**src/rtl/cp0_unit.sv**
```systemverilog
// Coprocessor-0 for the P7 pipelined MIPS core: the SR, Cause, EPC and PRId registers,
// the interrupt/exception request to fetch, and the return address for eret.
module cp0_unit #(
    parameter logic [31:0] PRID = 32'h2021_0701
) (
    input  logic        clk,
    input  logic        reset,
    input  logic        we,
    input  logic [4:0]  cp0_addr,
    input  logic [31:0] din,
    input  logic [31:0] pc_in,
    input  logic        bd_in,
    input  logic [4:0]  exc_code_in,
    input  logic [5:0]  hw_int,
    input  logic        eret,
    output logic [31:0] dout,
    output logic [31:0] epc_out,
    output logic        int_req
);

    localparam logic [4:0]  ADDR_SR    = 5'd12;
    localparam logic [4:0]  ADDR_CAUSE = 5'd13;
    localparam logic [4:0]  ADDR_EPC   = 5'd14;
    localparam logic [4:0]  ADDR_PRID  = 5'd15;
    localparam logic [31:0] WORD_MASK  = 32'hFFFF_FFFC;

    // SR fields
    logic [5:0]  im_reg;
    logic        exl_reg;
    logic        ie_reg;
    // Cause fields
    logic        bd_reg;
    logic [5:0]  ip_reg;
    logic [4:0]  exc_code_reg;
    // EPC, low two bits always zero
    logic [31:0] epc_reg;

    logic        irq;
    logic        exc;
    logic        mtc0_en;
    logic        wr_sr;
    logic        wr_epc;
    logic [31:0] victim_pc;
    logic [31:0] din_word;
    logic [31:0] sr_val;
    logic [31:0] cause_val;

    always_comb begin
        irq = (|(hw_int & im_reg)) & ie_reg & ~exl_reg;
        exc = (exc_code_in != 5'd0) & ~exl_reg;
        // A reset cycle never launches an exception entry into fetch.
        int_req = (irq | exc) & ~reset;
    end

    // Entry suppresses any mtc0 issued in the same cycle.
    always_comb begin
        mtc0_en   = we & ~int_req;
        wr_sr     = mtc0_en & (cp0_addr == ADDR_SR);
        wr_epc    = mtc0_en & (cp0_addr == ADDR_EPC);
        victim_pc = (bd_in ? (pc_in - 32'd4) : pc_in) & WORD_MASK;
        din_word  = din & WORD_MASK;
    end

    always_comb begin
        sr_val    = {16'b0, im_reg, 8'b0, exl_reg, ie_reg};
        cause_val = {bd_reg, 15'b0, ip_reg, 3'b0, exc_code_reg, 2'b0};
    end

    always_ff @(posedge clk) begin
        if (reset) begin
            im_reg       <= 6'd0;
            exl_reg      <= 1'b0;
            ie_reg       <= 1'b0;
            bd_reg       <= 1'b0;
            ip_reg       <= 6'd0;
            exc_code_reg <= 5'd0;
            epc_reg      <= 32'd0;
        end else begin
            // Pending lines stay visible in IP even while a handler runs.
            ip_reg <= hw_int;

            if (int_req) begin
                exl_reg      <= 1'b1;
                bd_reg       <= bd_in;
                exc_code_reg <= irq ? 5'd0 : exc_code_in;
                epc_reg      <= victim_pc;
            end else begin
                if (wr_sr) begin
                    im_reg <= din[15:10];
                    ie_reg <= din[0];
                end
                // eret clears EXL even when din[1] says otherwise.
                if (eret)
                    exl_reg <= 1'b0;
                else if (wr_sr)
                    exl_reg <= din[1];
                if (wr_epc)
                    epc_reg <= din_word;
            end
        end
    end

    always_comb begin
        dout = 32'd0;
        case (cp0_addr)
            ADDR_SR:    dout = sr_val;
            ADDR_CAUSE: dout = cause_val;
            ADDR_EPC:   dout = epc_reg;
            ADDR_PRID:  dout = PRID;
            default:    dout = 32'd0;
        endcase
    end

    // Forward a same-cycle EPC write so an eret right behind it returns to the new address.
    always_comb begin
        epc_out = wr_epc ? din_word : epc_reg;
    end

endmodule

```
**config.mk**
```make
export PLATFORM = asap7
export DESIGN_NAME = cp0_unit
export DESIGN_NICKNAME = d
export VERILOG_FILES = /design/src/rtl/cp0_unit.sv
export SDC_FILE = /design/constraint.sdc
export NUM_CORES = 1
export LEC_CHECK = 0
export ABC_AREA = 0
export BUFFER_PORTS_ARGS = -buffer_cell BUFx2_ASAP7_75t_R
export CAP_MARGIN = 10
export CORE_MARGIN = 1.2
export CORE_UTILIZATION = 35
export CORNER = TC
export DETAILED_ROUTE_END_ITERATION = 6
export GPL_ROUTABILITY_DRIVEN = 0
export SLEW_MARGIN = 20
export SYNTH_ARGS = -nofsm -noshare
export SYNTH_HDL_FRONTEND = slang
export SYNTH_SLANG_ARGS = --single-unit
```
**constraint.sdc**
```tcl
# times in ps, capacitances in fF
create_clock -name clk -period 455 [get_ports clk]
set_clock_uncertainty 10 [all_clocks]
set_input_delay 91 -clock clk [delete_from_list [all_inputs] [get_ports clk]]
set_output_delay 91 -clock clk [all_outputs]
set_load 5 [all_outputs]
```
==> metrics, run 1 <==
actual slew at the worst max-slew pin 104.1 ps; max reg flops 32; H-tree levels 2; Yosys warning total 1; top-area cell type share of the netlist area 29.67%; Synth Instances 418; CTS tree done; Worst Setup Path Type in2out; GRT Overall Usage roughly 8.4%; CORE AREA 142.4 um2; clock latency on the worst-skew pair 59 ps; TNS Setup 0 ps; clock sinks 52; via count 4568; Max Cap Viol 0; flop2flop setup slack 120 ps; cell family with most CP delay simple AND/OR/NAND/NOR gates; post-placement cell count roughly 640; RSZ-0062 raised after global routing no; total CTS buffers 5; Netlist cell types 34; fin crit period 442.0 ps; worst setup margin 13.04 ps; worst path required time 354 ps; ant diodes 0; HP Class in2reg; largest stage delay on the critical path 55 ps; largest net degree at the start of global routing 40; vias in the first global route roughly 4200; ANT nets after route 0; final period utilization 97.14%; pwr dens 5269 mW/mm2; top post-synthesis cells by area DFFHQNx1 30%, OA211x2 6.6%, AO21x1 4.6%; Final Core Density 45.49%; clock root cell BUFx4; Place WS 12.62 ps; DR iter-0 viols a little under 100; Layout area overhead 26.76%; critical path arrival 341 ps; Chip Height 14.48 um; Synth Cell Area 51.10 um2; Clock Tree Buf Depth 2; Final Net Count 647; Non-Filler Instances 651; # rows 44; share of layout cells above drive strength 1 47.42%; Finished Cell Area approximately 65 um2; worst hold slack 37.93 ps; Tot Pwr 0.3413 mW; Worst Setup End Kind output port; vias per inst roughly 7.0; Yosys top cell by area DFFHQNx1; postcts setup bufs 0; fmax 2263 MHz; critical path's slowest cell OR5x1; Startpoint Class input port; Max Slew Vio Count 0; Avg Synthesized Cell Area 0.1223 um2; drt wl/cell 2.286 um; VDD IR-drop max 1.365 mV; final WL 1488 um; status finished, final reports clean; HPWL after DPL 1216 um; syn_nets slightly above 500; worst-path cell chain BUFx2 > OR5x1 > NAND2x1 > OA211x2 > NAND2x1 > BUFx3 > AO21x1 > BUFx2; Worst-path clk slew 31 ps; # IOs 150; die area 209.8 um2; slew margin rel. 67.47%; leak pwr approximately 57 nW; Die Wd roughly 14 um; total grt overflow 0; Synth Register Bits 52; Starting Density around 36%; buffers and inverters on the worst path 3; sequential share of the synthesized area 29.67%; drt pass-1 iters 4; Final Hold Vio Count 0; critical path fanouts, max 16; DRC Markers 0; first-pass GRT wire length about 2200 um; Placed Area 63.88 um2; Buffers on Ports 147; endpoints failing setup 0
## synth_stat cells
cell and count:
AO22x1 10, NOR3x1 1, AO32x1 6, OR2x2 8, AOI22x1 3, AO31x2 1, OA21x2 8, OA31x2 1
INVx2 1, AND3x1 21, NOR2x1 13, NAND2x1 24, XOR2x2 12, AO21x1 27, XNOR2x1 5, OR4x1 14
AND2x2 21, NAND3x1 3, AND5x1 1, OAI22x1 12, OA211x2 29, INVx1 51, OR3x1 22, AOI21x1 9
AOI211x1 2, BUFx3 1, DFFHQNx1 52, AO22x2 2, OR5x1 7, OA22x2 5, OAI21x1 14, BUFx2 25
XNOR2x2 6, OA222x2 1
## worst reg2reg max path: stages (launching register included)
cell and delay [ps]:
DFFHQNx2 80, AND2x2 29, OA31x2 34, OR2x2 30
NAND2x1 22, INVx1 16, BUFx3 34, NOR2x1 35
OA211x2 36
## power breakdown
part | internal, mW | total, mW | switching, mW
clock network | 0.0323 | 0.0769 | 0.0445
logic | 0.0469 | 0.108 | 0.0610
registers | 0.149 | 0.156 | 0.00772
total | 0.228 | 0.341 | 0.113
## path summary, 6_finish.rpt
path              startpoint               to  depth (start not counted)
max           exc_code_in[4]      epc_out[28]                          8
min           exc_code_in[3]  exc_code_reg[3]                          2
max reg2reg          exl_reg           ie_reg                          8
min reg2reg  exc_code_reg[4]  exc_code_reg[4]                          2
## routing by layer
metal,vias up,global-route usage (%),wire [um]
M7,-,0,0
M6,0,0,0
M5,0,3.884,102
M4,93,2.649,147
M3,337,15.63,666
M2,2376,18.83,571
M1,1762,-,-
## layout by cell type, fill, tap and decap left out, types with 13 or more instances in the layout
| cell | Yosys | final |
|---|---|---|
| BUFx3 | 1 | 15 |
| AND3x1 | 21 | 21 |
| DFFHQNx1 | 52 | 51 |
| OA211x2 | 29 | 29 |
| OR4x1 | 14 | 14 |
| INVx1 | 51 | 51 |
| BUFx2 | 25 | 148 |
| OR3x1 | 22 | 22 |
| NOR2x1 | 13 | 13 |
| AO21x1 | 27 | 27 |
| OAI21x1 | 14 | 14 |
| NAND2x1 | 24 | 24 |
| AND2x2 | 21 | 21 |
## logic make-up (layout without fill, tap and decap cells)
logic type | count (synthesis) | count (layout) | share of synthesized area, %
compound gates | 130 | 130 | 30.21
xor+xnor | 23 | 23 | 7.361
simple gates | 135 | 135 | 24.54
flops | 52 | 52 | 29.67
buf+inv | 78 | 223 | 8.217
## timing repair
action / 4_1_cts / 5_1_grt
gates resized for setup: 0 / 2
endpoints found under the setup margin: 0 / 20
hold buffers: 0 / 0
## area by class of cell
class	count	area, um2
Tap cell	88	2.566
Fill cell	811	77.64
Clock inverter	1	0.07290
Multi-Input combinational cell	288	31.74
Clock buffer	7	0.7873
Sequential cell	52	15.18
Inverter	52	2.289
Timing Repair Buffer	163	12.15
(Power assumes the default switching activity.)
==> inputs of run 2 (changes only) <==
--- a/config.mk
+++ b/config.mk
@@ -13,6 +13,7 @@
 export CORNER = TC
 export DETAILED_ROUTE_END_ITERATION = 6
 export GPL_ROUTABILITY_DRIVEN = 0
+export PLACE_DENSITY_LB_ADDON = 0.2
 export SLEW_MARGIN = 20
 export SYNTH_ARGS = -nofsm -noshare
 export SYNTH_HDL_FRONTEND = slang
==> run 2 against run 1 <==
Die area unchanged. Combinational power about the same. Sequential cell count unchanged. Power increased by 11%. Maximum frequency decreased by 1.3%. Utilization increased by 0.44 points. Hold slack about the same. Count of clock-buffer cells in the layout increased by 1. Non-clock buffer count unchanged. Critical path depth unchanged. Largest power group unchanged. Highest routed layer unchanged.
==> metrics, run 2 (synthesis results as in run 1) <==
leak pwr 58.05 nW (+1.9%); clock root cell BUFx4; clock latency on the worst-skew pair 60 ps (about the same); drt wl/cell 2.258 um (-1.2%); Hold Buf Count CTS 0 (unchanged); VDD IR-drop max 2.436 mV (+78%); HPWL after DPL 1208 um (-0.67%); post-CTS sizing 0 (unchanged); slew margin rel. 68.19% (+0.72 points); Die Wd 14.48 um (unchanged); Non-Filler Instances 651 (unchanged); die area 209.8 um2 (unchanged); ant diodes 0 (unchanged); clock sinks 52 (unchanged); commonest cells after routing, fill and taps aside 147 x BUFx2, 52 x DFFHQNx1, 51 x INVx1, 29 x OA211x2, 27 x AO21x1; actual slew at the worst max-slew pin 101.8 ps (-2.305 ps); Final Hold Vio Count 0 (unchanged); Layout area overhead 27.99%; total grt overflow 0 (unchanged); Starting Density 35.88% (unchanged); ANT nets after route 0 (unchanged); Worst Setup Path Type in2out; pwr dens 5771 mW/mm2 (+9.5%); endpoints failing setup 0 (unchanged); worst path required time 354 ps (about the same); GRT Overall Usage 8.274% (-0.096 points); largest net degree at the start of global routing 40 (unchanged); vias per inst 6.963 (-0.77%); Buffers on Ports 147 (unchanged); total CTS buffers 5 (unchanged); drt pass-1 iters 4 (unchanged); post-placement cell count 643 (unchanged); via count 4533 (-0.77%); final period utilization 98.39% (+1.3 points); most common cell after layout, fill and taps aside BUFx2; TNS Setup 0 ps (unchanged); Max Slew Vio Count 0 (unchanged); share of layout cells above drive strength 1 47.25% (-0.18 points); critical path arrival 347 ps (+6 ps); DR iter-0 viols 124 (+28%); H-tree levels 2 (unchanged); Chip Height 14.48 um (unchanged); Startpoint Class input port; # rows 44 (unchanged); Finished Cell Area 65.41 um2 (+0.97%); Tot Pwr 0.3775 mW (+11%); Worst Setup End Kind output port; fin crit period 447.7 ps (+5.709 ps); critical path fanouts, max 19 (+3); Max Cap Viol 0 (unchanged); postcts setup bufs 0 (unchanged); vias in the first global route 4231 (-0.047%); CORE AREA 142.4 um2 (unchanged); max reg flops 32 (unchanged); HP Class in2reg; Final Core Density 45.93% (+0.44 points); RSZ-0062 raised after global routing no; Placed Area 63.88 um2 (unchanged); Final Net Count 647 (unchanged); first-pass GRT wire length 2189 um (-0.73%); final WL 1470 um (-1.2%); fmax 2234 MHz (-1.3%); DRC Markers 0 (unchanged); CTS tree done; Worst-path clk slew 31 ps (about the same); status finished, final reports clean; Clock Tree Buf Depth 2 (unchanged); # IOs 150 (unchanged)
-- run 2: worst paths after layout --
check / from / slack [ps] / cells past startpoint / to
setup / recovery: exc_code_in[4] / 7 / 8 / epc_out[28]
hold / removal: exc_code_in[2] / 38 / 2 / exc_code_reg[2]
setup reg to reg: exl_reg / 110 / 8 / ie_reg
hold reg to reg: exc_code_reg[4] / 63 / 2 / exc_code_reg[4]
-- run 2: cell type report --
| class | instances | area (um2) |
|---|---|---|
| Tap cell | 88 | 2.566 |
| Multi-Input combinational cell | 288 | 31.74 |
| Fill cell | 771 | 77.01 |
| Clock buffer | 8 | 1.502 |
| Inverter | 52 | 2.289 |
| Sequential cell | 52 | 15.16 |
| Timing Repair Buffer | 163 | 12.15 |
-- run 2: worst max-delay path, stage by stage --
cell and delay [ps]:
BUFx2 16, OR5x1 55, NAND2x1 23, OA211x2 41, NAND2x1 15, BUFx4f 29
AO21x1 33, BUFx2 29
-- run 2: per-stage QoR --
step	hold slack [ps]	setup slack, ps
floorplan	61.46	34.16
global route	33.59	3.917
detailed placement	63.12	10.68
finish	37.96	7.327
global placement	62.93	12.03
CTS	36.51	9.212
-- run 2: metal layers --
| layer | wire, um | track usage [%] | share of wire (%) |
|---|---|---|---|
| M5 | 90 | 3.393 | 6.1 |
| M6 | 0 | 0 | 0 |
| M3 | 633 | 15.01 | 43 |
| M4 | 149 | 3.025 | 10 |
| M2 | 596 | 19.15 | 41 |
| M7 | 0 | 0 | 0 |
-- run 2: power by group --
group | internal [mW] | switching [mW]
sequential | 0.149 | 0.00759
clock | 0.0676 | 0.0460
combinational | 0.0469 | 0.0607
total | 0.263 | 0.114
==> inputs of run 3 (changes only) <==
--- a/config.mk
+++ b/config.mk
@@ -14,6 +14,7 @@
 export DETAILED_ROUTE_END_ITERATION = 6
 export GPL_ROUTABILITY_DRIVEN = 0
 export PLACE_DENSITY_LB_ADDON = 0.2
+export RECOVER_POWER = 25
 export SLEW_MARGIN = 20
 export SYNTH_ARGS = -nofsm -noshare
 export SYNTH_HDL_FRONTEND = slang
==> run 3 against run 2 <==
First-iteration DRC count grew 3.2%. Largest power group unchanged. Global-route usage is the same. Sequential power is essentially flat. Maximum frequency grew 0.36%. Wire length is essentially flat. Power is essentially flat. Sequential share of layout area is essentially flat. Critical path depth is the same. Utilization is essentially flat. Register-to-register slack is essentially flat. Final area is essentially flat. Highest routed layer unchanged. Final cell count is the same.
==> metrics, run 3 (synthesis results as in run 1) <==
pwr dens 5773 mW/mm2 (about the same); Filler cells 773 (+0.26%); VDD IR-drop max 2.441 mV (+0.21%); status finished, final reports clean; critical path fanouts, max 19 (unchanged); Startpoint Class input port; Worst Setup Path Type in2out; postcts setup bufs 0 (unchanged); most common cell after layout, fill and taps aside BUFx2; vias per inst 6.960 (about the same); final WL 1469 um (about the same); Worst-path clk slew 31 ps (about the same); ant diodes 0 (unchanged); total CTS buffers 5 (unchanged); DR iter-0 viols 128 (+3.2%); Clock Tree Buf Depth 2 (unchanged); Register Area 15.16 um2 (unchanged); Worst Setup End Kind output port; clock latency on the worst-skew pair 60 ps (about the same); TNS Setup 0 ps (unchanged); endpoints failing setup 0 (unchanged); slew margin rel. 53.97% (-14 points); cell family with most CP delay simple AND/OR/NAND/NOR gates; fmax 2242 MHz (+0.36%); # rows 44 (unchanged); total grt overflow 0 (unchanged); Hold Buf Count CTS 0 (unchanged); Layout area overhead 27.87% (about the same); via count 4531 (-0.044%); Placed Area 63.88 um2 (unchanged); critical path's slowest cell OR5x1; vias in the first global route 4231 (unchanged); share of layout cells above drive strength 1 47.25% (unchanged); buffers and inverters on the worst path 3 (unchanged); Max Cap Viol 0 (unchanged); CORE AREA 142.4 um2 (unchanged); Max Slew Vio Count 0 (unchanged); Final Hold Vio Count 0 (unchanged); final period utilization 98.04% (-0.35 points); # IOs 150 (unchanged); clock root cell BUFx4; area occupied by multi-input gates 31.74 um2 (unchanged); first-pass GRT wire length 2189 um (unchanged); GRT Overall Usage 8.274% (unchanged); RSZ-0062 raised after global routing no; clock sinks 52 (unchanged); drt pass-1 iters 4 (unchanged); Buffers on Ports 147 (unchanged); DRC Markers 0 (unchanged); leak pwr 57.91 nW (-0.24%); Final Core Density 45.88% (about the same); largest stage delay on the critical path 55 ps (about the same); critical path arrival 345 ps (-2 ps); HPWL after DPL 1208 um (unchanged); H-tree levels 2 (unchanged); HP Class in2reg; Finished Cell Area 65.35 um2 (about the same); Starting Density 35.88% (unchanged); CTS tree done; drt wl/cell 2.257 um (about the same); fin crit period 446.1 ps (-1.603 ps); largest net degree at the start of global routing 40 (unchanged); Final Net Count 647 (unchanged); worst-path cell chain BUFx2 > OR5x1 > NAND2x1 > OA211x2 > NAND2x1 > BUFx4f > AO21x1 > BUFx2; Chip Height 14.48 um (unchanged); max reg flops 32 (unchanged); ANT nets after route 0 (unchanged); commonest cells after routing, fill and taps aside 151 x BUFx2, 52 x DFFHQNx1, 51 x INVx1, 29 x OA211x2, 27 x AO21x1; Tot Pwr 0.3772 mW (about the same); die area 209.8 um2 (unchanged); actual slew at the worst max-slew pin 147.3 ps (+45.48 ps); worst path required time 354 ps (about the same); Die Wd 14.48 um (unchanged)
-- run 3: changes by cell type in the layout (fill, tap and decap cells not counted) --
cell	before	now
BUFx2	147	151
BUFx3	15	11
-- run 3: path summary, 6_finish.rpt --
check / depth (start not counted) / slack (ps) / start / end
setup / recovery: 8 / 9 / exc_code_in[4] / epc_out[28]
hold / removal: 2 / 38 / exc_code_in[2] / exc_code_reg[2]
setup reg to reg: 8 / 110 / exl_reg / ie_reg
hold reg to reg: 2 / 63 / exc_code_reg[0] / exc_code_reg[0]
-- run 3: stage by stage --
stage	hold WS, ps	cells	worst slack (ps)
finish	38.06	651	8.930
global route	33.59	651	3.917
CTS	36.51	651	9.212
detailed placement	63.12	643	10.68
global placement	62.93	643	12.03
floorplan	61.46	418	34.16
-- run 3: layer usage --
metal	global-route usage, %	wire (um)
M2	19.15	598
M3	15.01	631
M4	3.025	148
M5	3.393	90
M6	0	0
M7	0	0
-- run 3: area by class of cell --
class,count,share of cell area [%]
Inverter,52,3.503
Sequential cell,52,23.20
Timing Repair Buffer,163,18.50
Tap cell,88,3.927
Clock buffer,8,2.298
Multi-Input combinational cell,288,48.57
-- run 3: worst reg2reg max path, delay by kind of cell (launching register included) --
kind            cells  stage delay [ps]
flops               1               78
buf+inv             2               54
compound gates      2               70
simple gates        4              122
-- run 3: repair_timing --
action | 4_1_cts | 5_1_grt
endpoints found under the setup margin | 0 | 1
gates resized for setup | 0 | 1
hold endpoints to repair | 0 | 0
-- run 3: power by group --
group | total (mW) | switching [mW] | internal (mW) | leakage (nW)
Combinational | 0.107 | 0.0607 | 0.0467 | 44.0
Clock | 0.114 | 0.0460 | 0.0676 | 2.17
Sequential | 0.156 | 0.00760 | 0.149 | 11.7
Total | 0.377 | 0.114 | 0.263 | 57.9
